## src/rtl/sw_debouncer.sv

```systemverilog
// ---------------------------------------------------------------------------
// sw_debouncer
//   Conditions the board slide switches before they reach the shiftleds stage.
//   Each raw switch bit goes through a 2-FF synchronizer and then a per-bit
//   debounce counter. A new level is published on o_sw only after the
//   synchronized input has disagreed with o_sw for DEBOUNCE_LIMIT consecutive
//   clocks. Registered one-cycle rise/fall/change strobes accompany each
//   accepted transition.
//
// Parameters
//   NB_SW          number of switch bits
//   NB_COUNT       width of each per-bit debounce counter
//   DEBOUNCE_LIMIT consecutive mismatching clocks needed to accept a level
//                  (1 <= DEBOUNCE_LIMIT <= 2**NB_COUNT)
//
// Ports
//   clock        system clock, rising-edge active
//   i_reset      asynchronous active-low reset
//   i_sw         raw, asynchronous, bouncing switch inputs
//   o_sw         debounced stable switch value (registered)
//   o_sw_rise    per-bit one-cycle pulse on an accepted 0->1 transition
//   o_sw_fall    per-bit one-cycle pulse on an accepted 1->0 transition
//   o_sw_change  one-cycle pulse when any bit is accepted in that cycle
// ---------------------------------------------------------------------------
module sw_debouncer #(
    parameter int unsigned NB_SW          = 4,
    parameter int unsigned NB_COUNT       = 14,
    parameter int unsigned DEBOUNCE_LIMIT = 10000
) (
    input  logic             clock,
    input  logic             i_reset,
    input  logic [NB_SW-1:0] i_sw,
    output logic [NB_SW-1:0] o_sw,
    output logic [NB_SW-1:0] o_sw_rise,
    output logic [NB_SW-1:0] o_sw_fall,
    output logic             o_sw_change
);

    // Terminal count; DEBOUNCE_LIMIT = 2**NB_COUNT still fits once reduced by one.
    localparam logic [NB_COUNT-1:0] LIMIT_M1 = NB_COUNT'(DEBOUNCE_LIMIT - 1);

    logic [NB_SW-1:0] sync1;
    logic [NB_SW-1:0] sync2;
    logic [NB_SW-1:0] mismatch;
    logic [NB_SW-1:0] commit;

    // Two-stage synchronizer, no logic between the stages.
    always_ff @(posedge clock or negedge i_reset) begin
        if (!i_reset) begin
            sync1 <= '0;
            sync2 <= '0;
        end else begin
            sync1 <= i_sw;
            sync2 <= sync1;
        end
    end

    assign mismatch = sync2 ^ o_sw;

    // Per-bit counters: any agreement with o_sw restarts the count from zero,
    // and the count also restarts on the cycle a new level is accepted, so it
    // never wraps.
    for (genvar b = 0; b < NB_SW; b++) begin : g_bit
        logic [NB_COUNT-1:0] cnt;

        assign commit[b] = mismatch[b] && (cnt == LIMIT_M1);

        always_ff @(posedge clock or negedge i_reset) begin
            if (!i_reset) begin
                cnt <= '0;
            end else if (!mismatch[b] || commit[b]) begin
                cnt <= '0;
            end else begin
                cnt <= cnt + 1'b1;
            end
        end
    end

    // A committing bit always takes the synchronized level, which is the
    // inverse of its current o_sw value, so a toggle under the commit mask
    // is equivalent to loading sync2 for those bits.
    always_ff @(posedge clock or negedge i_reset) begin
        if (!i_reset) begin
            o_sw        <= '0;
            o_sw_rise   <= '0;
            o_sw_fall   <= '0;
            o_sw_change <= 1'b0;
        end else begin
            o_sw        <= o_sw ^ commit;
            o_sw_rise   <= commit & sync2;
            o_sw_fall   <= commit & ~sync2;
            o_sw_change <= |commit;
        end
    end

endmodule

```

## config.mk

```make
export PLATFORM = asap7
export DESIGN_NAME = sw_debouncer
export DESIGN_NICKNAME = d
export VERILOG_FILES = /design/src/rtl/sw_debouncer.sv
export SDC_FILE = /design/constraint.sdc
export NUM_CORES = 1
export LEC_CHECK = 0
export BUFFER_PORTS_ARGS = -buffer_cell BUFx2_ASAP7_75t_R
export CORE_MARGIN = 1
export CORE_UTILIZATION = 55
export CORNER = BC
export CTS_CLUSTER_SIZE = 12
export DETAILED_ROUTE_END_ITERATION = 8
export PLACE_DENSITY = 0.75
export SLEW_MARGIN = 20
export SYNTH_ARGS = -nofsm -noshare
export SYNTH_HDL_FRONTEND = slang
export SYNTH_SLANG_ARGS = --single-unit
```

## constraint.sdc

```tcl
# times in ps, capacitances in fF
create_clock -name clock -period 362 [get_ports clock]
set_input_delay 18.1 -clock clock [delete_from_list [all_inputs] [get_ports clock]]
set_output_delay 18.1 -clock clock [all_outputs]
set_load 2 [all_outputs]
```

==> results of run 1 <==
## worst max path at each step
stage	endpoint	cells after the start
after floorplan	g_bit[2].cnt[12]$_DFF_PN0_	5
after global placement	g_bit[2].cnt[12]$_DFF_PN0_	4
after detailed placement	g_bit[1].cnt[12]$_DFF_PN0_	4
after CTS	g_bit[1].cnt[12]$_DFF_PN0_	4
after global routing	g_bit[1].cnt[12]$_DFF_PN0_	4
final	g_bit[2].cnt[12]$_DFF_PN0_	4
## cell type report
cell class / instances / area, sq um / share of cell area (%)
Sequential cell: 77 / 29.2 / 48.9
Multi-Input combinational cell: 194 / 20.1 / 33.6
Tie cell: 77 / 3.37 / 5.64
Timing Repair Buffer: 31 / 2.27 / 3.81
Tap cell: 70 / 2.04 / 3.42
Clock buffer: 14 / 1.50 / 2.51
Inverter: 30 / 1.31 / 2.20
## layout by cell type (no fill, tap or decap), types with 16 or more instances in the layout
cell                     count
OAI21x1_ASAP7_75t_R         16
OR3x1_ASAP7_75t_R           21
BUFx2_ASAP7_75t_R           41
DFFASRHQNx1_ASAP7_75t_R     77
AND2x2_ASAP7_75t_R          26
AND3x1_ASAP7_75t_R          36
INVx1_ASAP7_75t_R           30
XOR2x2_ASAP7_75t_R          16
NAND2x1_ASAP7_75t_R         30
TIEHIx1_ASAP7_75t_R         77
OR4x1_ASAP7_75t_R           17
## flip-flops by register name, indices dropped and copies added, names as in the netlist
name,flops
g_bit.cnt,56
o_sw,4
o_sw_change,1
o_sw_fall,4
o_sw_rise,4
sync1,4
sync2,4
## worst register-to-register path, stage by stage, from the launching register on
cell and delay [ps]:
DFFASRHQNx1_ASAP7_75t_R 59, OR5x1_ASAP7_75t_R 55, OR4x1_ASAP7_75t_R 43, XOR2x2_ASAP7_75t_R 28, AND2x2_ASAP7_75t_R 14
## through the flow
| step | power (W) | util, % | area, sq um |
|---|---|---|---|
| final | 0.000433 | 65.8 | 59.7 |
| after floorplan | 0.000232 | - | 54.7 |
| after detailed placement | 0.000240 | 63.2 | 57.4 |
| after global placement | 0.000239 | 63.2 | 57.4 |
| after CTS | 0.000436 | 65.8 | 59.7 |
| after global routing | 0.000450 | 65.8 | 59.7 |
## report_power, final
part	leakage (nW)	internal, W	switching, W
clock network	1.16	0.0000957	0.000101
logic	16.1	0.0000141	0.0000223
registers	7.90	0.000193	0.00000732
## layer usage
layer / global-route usage, % / wire length, um / vias to the layer above
M7: 0 / 0 / -
M6: 0 / 0 / 0
M5: 2.60 / 16 / 0
M4: 1.80 / 55 / 15
M3: 13.7 / 358 / 141
M2: 17.5 / 301 / 1719
M1: - / - / 1178
## logic make-up after synthesis
kind of cell / count (synthesis)
other: 1
AOI/OAI and AO/OA: 22
DFF: 77
and+or+nand+nor: 149
xor gates and xnor gates: 23
buffers and inverters: 38
## what timing repair did
item / in CTS / in global routing
setup buffers: 0 / 0
endpoints found under the hold margin: 4 / 0
hold buffers: 12 / 0
gates resized for setup: 0 / 0
endpoints found under the setup margin: 0 / 0
==> results.md, run 1 <==
| Stage | Item | This run |
| --- | --- | --- |
| synth | Post-Syn Area per Cell | 0.166 sq um |
| clock network | Number of buffers on the longest clock path | 2 |
| timing | Worst hold-check slack | 5.08 ps |
| timing | Post-Route Setup TNS | 0 ps |
| worst setup path | Buffering stage count on the worst path with inverters included | 0 |
| layout | Share of final-layout standard cells stronger than drive strength 1 | 25.8% |
| worst setup path | Launch instance of the worst register-to-register path | g_bit[2].cnt[0]$_DFF_PN0_ |
| min path | Capture endpoint of the worst hold path | sync1[2]$_DFF_PN0_ |
| die | Std-Cell Rows | 35 |
| clock network | Clock tree from TritonCTS | built |
| clock network | Skew-Pair Late Insertion Delay | 46 ps |
| global routing | Overall routing resource usage | 7.21% |
| clock network | Clock sink total | 77 |
| worst setup path | Length in cells of the worst reg-to-reg path | 4 |
| synth | Share of the synthesized area in compound gates (AO/OA/AOI/OAI) | 4.88% |
| die | Top-level port count | 19 |
| layout | Antenna fix cells | 0 |
| place | Post-DP HPWL | 496 um |
| timing | Peak clock frequency supported by timing | 4780 MHz |
| synth | Flip-flop and latch count after synthesis | 77 |
| worst setup path | Sort of element at the start of the critical path | flip-flop |
| place | Placed cell count | 467 |
| synth | Parity-gate share of the synthesized area counting xor and xnor cells | 7.18% |
| global routing | Pin count of the biggest net entering global routing | 57 |
| synth | Cell area after synthesis | 51.4 sq um |
| drt | Wire per inst | 1.48 um |
| run status | Status | finished, final reports clean |
| die | Area of the die | 136 sq um |
| timing | Worst Max-Slew Pin Slew | 180 ps |
| die | Initial core utilization | 56.5% |
| drt | Number of detailed-routing iterations run before antenna repair | 3 |
| pwr | Power density over cell area | 7250 nW/um^2 |
| synth | Synth Warn # | 1 |
| worst setup path | Kind of cell with the highest combined delay on the critical path | simple AND/OR/NAND/NOR gates |
| place | Post-Place Worst Slack | 156 ps |
| synth | Leading cell types by total area after synthesis | DFFASRHQNx1_ASAP7_75t_R, AND3x1_ASAP7_75t_R, NAND2x1_ASAP7_75t_R, XOR2x2_ASAP7_75t_R, AND2x2_ASAP7_75t_R |
| pwr | Standby leakage power | 25.1 nW |
| synth | Asr flop ratio synth | 100% |
| synth | Largest area contributor in the netlist | DFFASRHQNx1_ASAP7_75t_R |
| drt | Total Wirelength | 731 um |
| synth | Library cell with the highest instance count after synthesis | DFFASRHQNx1_ASAP7_75t_R |
| timing | Clock tree skew after final layout | 4.41 ps |
| layout | Synth-to-layout area growth | 16.4% |
| min path | Worst Hold Depth | 4 |
| layout | Layout Cells excl Fill | 493 |
| synth | Fraction of the yosys area taken by sequential cells | 56.8% |
| synth | Area share of the largest cell type after synthesis | 56.8% |
| worst setup path | Worst path required time | 398 ps |
| synth | Simple-gate share of the synthesized area | 27.0% |
| min path | Min-delay worst type | primary input to flip-flop |
| run | Max Cap Violations | 0 |
| worst setup path | Series of cell instances along the critical path | OR5x1 -> OR4x1 -> XOR2x2 -> AND2x2 |
| synth | Main combinational cell family by area after synthesis | simple AND/OR/NAND/NOR gates |
| synth | Distinct cell type count after synthesis | 23 |
| synth | Ranking of synthesized cells by instance count | DFFASRHQNx1_ASAP7_75t_R, AND3x1_ASAP7_75t_R, INVx1_ASAP7_75t_R, NAND2x1_ASAP7_75t_R, AND2x2_ASAP7_75t_R |
| global routing | Wire length of the first global-routing pass | 1.30 mm |
| timing | Final Slew Violations | 0 |
| clock network | Number of levels the H-tree was split into | 3 |
| synth | Adder and majority gate portion of the synthesized area | 0% |
| drt | DRC marker count from the first detailed-route iteration | 120 |
| worst setup path | Critical Path End Type | flip-flop |
| clock network | Clock transition time at the flip-flop clock pins of the worst setup and hold paths | 26 ps |
| drt | Number of vias in the routed layout | 3053 |
| timing | Final Setup Violations | 0 |
| clock network | CTS Buf Count | 9 |
| timing | Worst Setup Slack, final | 153 ps |
| timing | Minimum clock period | 209 ps |
| global routing | Number of global-route vias before repair | 2885 |
| clock network | Cell chosen for the clock root | BUFx2_ASAP7_75t_R |
| synth | Post-synthesis cell count | 310 |
| die | Width of the die | 11.7 um |
| worst setup path | FF-to-FF End | g_bit[2].cnt[12]$_DFF_PN0_ |
| worst setup path | Worst reg-to-reg setup slack | 153 ps |
| worst setup path | Worst Path Class, Setup | flip-flop to flip-flop |
| layout | Net count reported at finish | 426 |
| min path | Worst min-delay path startpoint | i_sw[2] |
| worst setup path | Max Fanout on Critical Path | 8 |
| die | Placeable core area | 90.8 sq um |
| timing | Max_slew headroom | 43.8% |
| layout | Number of fill cells in the layout | 497 |
| drt | DRT antenna net count | 0 |
| die | Die span in y | 11.7 um |
| worst setup path | CP max stage delay | 59 ps |
| timing | RSZ-0062 raised after global routing | no |
| worst setup path | Crit. Startpoint | g_bit[2].cnt[0]$_DFF_PN0_ |
| drt | Detailed-route vias per instance | 6.19 |
| place | Number of port buffers | 18 |
| worst setup path | Crit path DAT | 246 ps |
| global routing | Remaining global-route overflow | 0 |
| timing | Final hold viol count | 0 |
| drt | Total DRC errors in the routed layout | 0 |
| timing | Period utilization | 57.8% |
| synth | Top FF cell, synth | DFFASRHQNx1_ASAP7_75t_R |
| pwr | Maximum resistive drop on vdd | 0.00234 V |
| worst setup path | Cell at the slowest stage of the critical path | DFFASRHQNx1_ASAP7_75t_R |
| place | Last weighted congestion value of the routability-driven placer | 0.550 |
Note: power is estimated with default switching activity, not from simulation.
==> run 2: changes to the inputs <==
- PLACE_DENSITY: 0.75 -> 0.78
- clock period: 362 -> 173 ps (I/O delays scaled with it)
==> run 2 against run 1 <==
- the run now ends with negative hold slack, negative setup slack unresolved
- critical path depth up 1
- core utilization up 8.6 points
- hold slack worse by 7.2 ps
- sequential power up 110%
- sequential share of layout area down 5.6 points
- cell count up 17%
- largest cell class unchanged
- largest power group is now clock
==> results.md, run 2 (synthesis gave the netlist of run 1 again) <==
| Stage | Item | This run |
| --- | --- | --- |
| run status | Status | complete, but fails checks |
| run status | Violations in the final reports | negative hold slack, negative setup slack |
| drt | DRC marker count from the first detailed-route iteration | 41 |
| pwr | Maximum resistive drop on vdd | 0.00572 V |
| pwr | Part of the total power dissipated in combinational logic | 11.6% |
| global routing | Remaining global-route overflow | 0 |
| layout | Area of the multi-input gates | 20.5 sq um |
| layout | Synth-to-layout area growth | 31.5% |
| timing | Worst hold-check slack | -2.08 ps |
| clock network | Number of levels the H-tree was split into | 3 |
| global routing | M3 usage | 17.2% |
| timing | Final Setup Violations | 27 |
| clock network | CTS Buf Count | 9 |
| pwr | Standby leakage power | 36.5 nW |
| die | Std-Cell Rows | 35 |
| drt | Total Wirelength | 854 um |
| worst setup path | Worst Path Class, Setup | flip-flop to flip-flop |
| drt | Number of vias in the routed layout | 3522 |
| worst setup path | Buffering stage count on the worst path with inverters included | 1 |
| pwr | Portion of total power attributed to the clock network | 45.3% |
| global routing | Pin count of the biggest net entering global routing | 78 |
| clock network | Number of buffers on the longest clock path | 2 |
| pwr | Share of power burned in registers | 43.0% |
| timing | Minimum clock period | 184 ps |
| clock network | Skew-Pair Late Insertion Delay | 48 ps |
| worst setup path | Max Fanout on Critical Path | 5 |
| die | Placeable core area | 90.8 sq um |
| drt | DRT antenna net count | 0 |
| timing | Worst Setup Slack, final | -11.0 ps |
| layout | Net count reported at finish | 507 |
| pwr | Internal power consumption | 0.000644 W |
| pwr | Switching component of the power | 0.000313 W |
| place | Post-Place Worst Slack | -11.4 ps |
| worst setup path | Series of cell instances along the critical path | OR5x1 -> BUFx6f -> OR4x1 -> NAND2x1 -> OA211x2 |
| clock network | Cell chosen for the clock root | BUFx2_ASAP7_75t_R |
| worst setup path | Sort of element at the start of the critical path | flip-flop |
| clock network | Clock transition time at the flip-flop clock pins of the worst setup and hold paths | 30 ps |
| drt | Number of detailed-routing iterations run before antenna repair | 4 |
| layout | Reg with most FFs | g_bit.cnt |
| layout | Fin util | 74.3% |
| timing | Peak clock frequency supported by timing | 5440 MHz |
| drt | Wire per inst | 1.48 um |
| run | Max Cap Violations | 0 |
| layout | Leading cell types in the layout, fill and taps excluded | DFFASRHQNx1_ASAP7_75t_R, TIEHIx1_ASAP7_75t_R, BUFx3_ASAP7_75t_R |
| timing | Period utilization | 106% |
| pwr | Power density over cell area | 14200 nW/um^2 |
| pwr | Total power after layout | 0.000957 W |
| die | Initial core utilization | 56.5% |
| drt | Total DRC errors in the routed layout | 0 |
| timing | RSZ-0062 raised after global routing | yes |
| place | Post-DP HPWL | 604 um |
| layout | Antenna fix cells | 0 |
| global routing | Most Used Layer, Global Route | M2 |
| die | Die span in y | 11.7 um |
| drt | Detailed-route vias per instance | 6.11 |
| min path | Min-delay worst type | primary input to asynchronous set/reset pin |
| timing | Worst Max-Slew Pin Slew | 165 ps |
| timing | Final hold viol count | 2 |
| worst setup path | Critical Path End Type | flip-flop |
| clock network | Clock tree from TritonCTS | built |
| worst setup path | Worst path required time | 211 ps |
| global routing | Wire length of the first global-routing pass | 1.43 mm |
| global routing | M2 Use GR | 17.6% |
| global routing | Number of global-route vias before repair | 3329 |
| worst setup path | Kind of cell with the highest combined delay on the critical path | simple AND/OR/NAND/NOR gates |
| clock network | Clock sink total | 77 |
| timing | Clock tree skew after final layout | 5.40 ps |
| place | Number of port buffers | 18 |
| worst setup path | Crit path DAT | 222 ps |
| timing | Post-Route Setup TNS | -125 ps |
| global routing | Global Route M4 Usage | 2.28% |
| worst setup path | CP max stage delay | 50 ps |
| timing | Final Slew Violations | 0 |
| global routing | Overall routing resource usage | 7.98% |
| worst setup path | Cell at the slowest stage of the critical path | DFFASRHQNx1_ASAP7_75t_R |
| layout | Number of flip-flops in the largest register | 56 |
| layout | Share of final-layout standard cells stronger than drive strength 1 | 38.5% |
| timing | Max_slew headroom | 48.3% |
| layout | Number of fill cells in the layout | 424 |
| pwr | Switching portion of total power | 32.7% |
| place | Last weighted congestion value of the routability-driven placer | 0.531 |
| die | Top-level port count | 19 |
| layout | Area taken by flip-flops and latches | 29.2 sq um |
| die | Width of the die | 11.7 um |
| die | Area of the die | 136 sq um |
-- run 2: cell types whose count changed in the layout (fill, tap and decap cells not counted), sizes merged --
cell / previous run / this run
BUF: 45 / 122
INV: 30 / 34
OA21: 4 / 6
-- run 2: timing repair --
| item | in CTS | in global routing |
|---|---|---|
| resized for setup | 4 | 3 |
| cloned | 0 | 2 |
| hold buffers | 18 | 1 |
| endpoints found under the setup margin | 32 | 43 |
| pin swaps | 25 | 18 |
| setup buffers | 12 | 1 |
| hold endpoints to repair | 81 | 11 |
-- run 2: worst min-delay path, cell delays in order --
cell and delay (ps):
BUFx2_ASAP7_75t_R 10, BUFx2_ASAP7_75t_R 11, BUFx2_ASAP7_75t_R 11, BUFx2_ASAP7_75t_R 12, BUFx6f_ASAP7_75t_R 21
-- run 2: area by class of cell --
type / count / share of cell area, %
Sequential cell: 77 / 43.2
Clock inverter: 4 / 0.497
Tap cell: 70 / 3.02
Clock buffer: 12 / 1.92
Multi-Input combinational cell: 196 / 30.4
Timing Repair Buffer: 110 / 14.0
Tie cell: 77 / 4.99
Inverter: 30 / 1.94
-- run 2: path summary, 6_finish.rpt --
kind | from | cells after the start | endpoint | slack (ps)
worst max-delay path | g_bit[2].cnt[1]$_DFF_PN0_ | 5 | g_bit[2].cnt[10]$_DFF_PN0_ | -11
worst min-delay path | i_reset | 5 | g_bit[2].cnt[2]$_DFF_PN0_ | -2
worst max register to register | g_bit[2].cnt[1]$_DFF_PN0_ | 5 | g_bit[2].cnt[10]$_DFF_PN0_ | -11
worst min register to register | sync1[1]$_DFF_PN0_ | 1 | sync2[1]$_DFF_PN0_ | 28
max in group asynchronous | i_reset | 5 | g_bit[3].cnt[6]$_DFF_PN0_ | 112
min in group clock | i_sw[3] | 5 | sync1[3]$_DFF_PN0_ | 4
-- run 2: per-layer routing --
layer,up-vias,wire [um]
M7,-,0
M6,0,0
M5,0,11
M4,15,62
M3,155,460
M2,2007,318
M1,1345,-
-- run 2: metrics by stage --
| stage | cells | cell area [sq um] |
|---|---|---|
| global placement | 526 | 62.8 |
| finish | 576 | 67.5 |
| detailed placement | 526 | 62.8 |
| floorplan | 386 | 54.9 |
| CTS | 572 | 67.0 |
| global route | 576 | 67.5 |
-- run 2: power groups by stage --
stage / combinational, W / clock, W / sequential, W
floorplan: 0.0000549 / 0 / 0.000431
global placement: 0.0000929 / 0 / 0.000425
detailed placement: 0.0000939 / 0 / 0.000426
CTS: 0.000108 / 0.000434 / 0.000412
global route: 0.000117 / 0.000454 / 0.000413
finish: 0.000111 / 0.000434 / 0.000412
==> run 3: changes to the inputs <==
- BUFFER_PORTS_ARGS: -buffer_cell BUFx2_ASAP7_75t_R -> -buffer_cell BUFx4_ASAP7_75t_R
- PLACE_DENSITY: 0.78 -> 0.77
==> run 3 against run 2 <==
- the flow finishes with violations (negative setup slack)
- fmax grew 0.38%
- clock-buffer cell count grew 3
- cell area grew 1.4%
- first-iteration DRC count grew 150%
- clock skew shrank 0.49 ps
- largest cell class unchanged
- highest routed layer unchanged
==> results.md, run 3 (synthesis gave the netlist of run 1 again) <==
| Stage | Item | This run |
| --- | --- | --- |
| pwr | Power density over cell area | 13700 nW/um^2 |
| layout | Number of flip-flops in the largest register | 56 |
| timing | Worst Max-Slew Pin Slew | 172 ps |
| timing | Clock tree skew after final layout | 4.91 ps |
| global routing | Remaining global-route overflow | 0 |
| layout | Synth-to-layout area growth | 33.3% |
| clock network | CTS Buf Count | 9 |
| layout | Final Instance Area | 68.4 sq um |
| pwr | Total power after layout | 0.000939 W |
| timing | Final Slew Violations | 0 |
| clock network | Number of levels the H-tree was split into | 3 |
| drt | Routed length on M3 | 429 um |
| worst setup path | Crit path DAT | 217 ps |
| clock network | Clock transition time at the flip-flop clock pins of the worst setup and hold paths | 25 ps |
| place | Number of port buffers | 18 |
| global routing | Wire length of the first global-routing pass | 1.45 mm |
| worst setup path | Max Fanout on Critical Path | 4 |
| run status | Violations in the final reports | negative setup slack |
| pwr | Standby leakage power | 38.0 nW |
| worst setup path | Worst Path Class, Setup | flip-flop to flip-flop |
| layout | Net count reported at finish | 514 |
| die | Area of the die | 136 sq um |
| global routing | Number of global-route vias before repair | 3329 |
| drt | Total M4 wirelength after detailed routing | 72 um |
| place | Post-DP HPWL | 572 um |
| clock network | Skew-Pair Late Insertion Delay | 46 ps |
| layout | Antenna fix cells | 0 |
| clock network | Number of buffers on the longest clock path | 2 |
| drt | Wire per inst | 1.45 um |
| global routing | Pin count of the biggest net entering global routing | 74 |
| run status | Status | complete, but fails checks |
| die | Std-Cell Rows | 35 |
| timing | Peak clock frequency supported by timing | 5460 MHz |
| timing | Final Setup Violations | 33 |
| clock network | Clock sink total | 77 |
| drt | Total DRC errors in the routed layout | 0 |
| place | Last weighted congestion value of the routability-driven placer | 0.557 |
| worst setup path | Critical Path End Type | flip-flop |
| die | Die span in y | 11.7 um |
| worst setup path | Worst path required time | 207 ps |
| drt | DRT antenna net count | 0 |
| die | Initial core utilization | 56.5% |
| drt | Total Wirelength | 842 um |
| timing | Worst hold-check slack | 1.43 ps |
| timing | Final hold viol count | 0 |
| die | Placeable core area | 90.8 sq um |
| timing | Minimum clock period | 183 ps |
| timing | Worst Setup Slack, final | -10.3 ps |
| run | Max Cap Violations | 0 |
| drt | Total routed wire length on the M2 layer | 322 um |
| drt | DRC marker count from the first detailed-route iteration | 101 |
| drt | Detailed-route vias per instance | 6.06 |
| timing | RSZ-0062 raised after global routing | yes |
| timing | Post-Route Setup TNS | -175 ps |
| place | Post-Place Worst Slack | -15.7 ps |
| place | Area after detailed placement | 63.2 sq um |
| clock network | Cell chosen for the clock root | BUFx2_ASAP7_75t_R |
| worst setup path | Sort of element at the start of the critical path | flip-flop |
| pwr | Maximum resistive drop on vdd | 0.00457 V |
| layout | Share of final-layout standard cells stronger than drive strength 1 | 38.9% |
| layout | Leading cell types in the layout, fill and taps excluded | DFFASRHQNx1_ASAP7_75t_R, TIEHIx1_ASAP7_75t_R, BUFx3_ASAP7_75t_R |
| layout | Reg with most FFs | g_bit.cnt |
| drt | Number of vias in the routed layout | 3529 |
| clock network | Clock tree from TritonCTS | built |
| timing | Max_slew headroom | 46.3% |
| drt | Number of detailed-routing iterations run before antenna repair | 4 |
| die | Top-level port count | 19 |
| global routing | Overall routing resource usage | 7.99% |
| timing | Period utilization | 106% |
| min path | Min-delay worst type | primary input to asynchronous set/reset pin |
| die | Width of the die | 11.7 um |
==> run 3: what timing repair did <==
action / 4_1_cts / 5_1_grt
setup buffers: 13 / 8
setup endpoints to repair: 33 / 39
resized for setup: 2 / 1
pin swaps: 21 / 14
hold buffers: 19 / 0
cloned: 2 / 1
endpoints found under the hold margin: 81 / 0
==> run 3: area by class of cell <==
class,instances,area [sq um]
Timing Repair Buffer,117,10.6
Inverter,30,1.31
Fill cell,428,22.4
Multi-Input combinational cell,196,20.5
Clock buffer,15,1.52
Tap cell,70,2.04
Tie cell,77,3.37
Sequential cell,77,29.2
==> run 3: power by group <==
group / internal (W) / switching, W
clock: 0.000195 / 0.000217
sequential: 0.000404 / 0.00000799
combinational: 0.0000545 / 0.0000609
total: 0.000653 / 0.000285
==> run 3: path summary, 6_finish.rpt <==
path	slack, ps	depth (start not counted)	to	from
worst max-delay path	-10	5	o_sw[3]$_DFF_PN0_	g_bit[3].cnt[0]$_DFF_PN0_
worst min-delay path	1	3	g_bit[0].cnt[10]$_DFF_PN0_	i_reset
worst max register to register	-10	5	o_sw[3]$_DFF_PN0_	g_bit[3].cnt[0]$_DFF_PN0_
worst min register to register	32	1	sync2[3]$_DFF_PN0_	sync1[3]$_DFF_PN0_
max in group asynchronous	122	4	g_bit[0].cnt[4]$_DFF_PN0_	i_reset
min in group clock	12	5	sync1[0]$_DFF_PN0_	i_sw[0]
==> run 3: worst max-delay path: stages, from the launching register on <==
cell                     delay, ps
DFFASRHQNx1_ASAP7_75t_R         46
BUFx3_ASAP7_75t_R               17
OR4x1_ASAP7_75t_R               29
OR4x1_ASAP7_75t_R               35
NOR3x1_ASAP7_75t_R              20
XNOR2x2_ASAP7_75t_R             24
==> run 3: layer usage <==
layer	up-vias	global-route usage (%)	share of wire, %
M5	0	2.48	2.1
M4	17	2.10	8.6
M7	-	0	0
M3	181	16.2	51
M2	1972	18.5	38
M1	1359	-	-
M6	0	0	0
==> run 3: stage by stage <==
stage,instances,utilization [%]
after floorplan,386,-
after global placement,524,69.6
after detailed placement,524,69.6
after CTS,573,74.4
after global routing,582,75.3
final,582,75.3
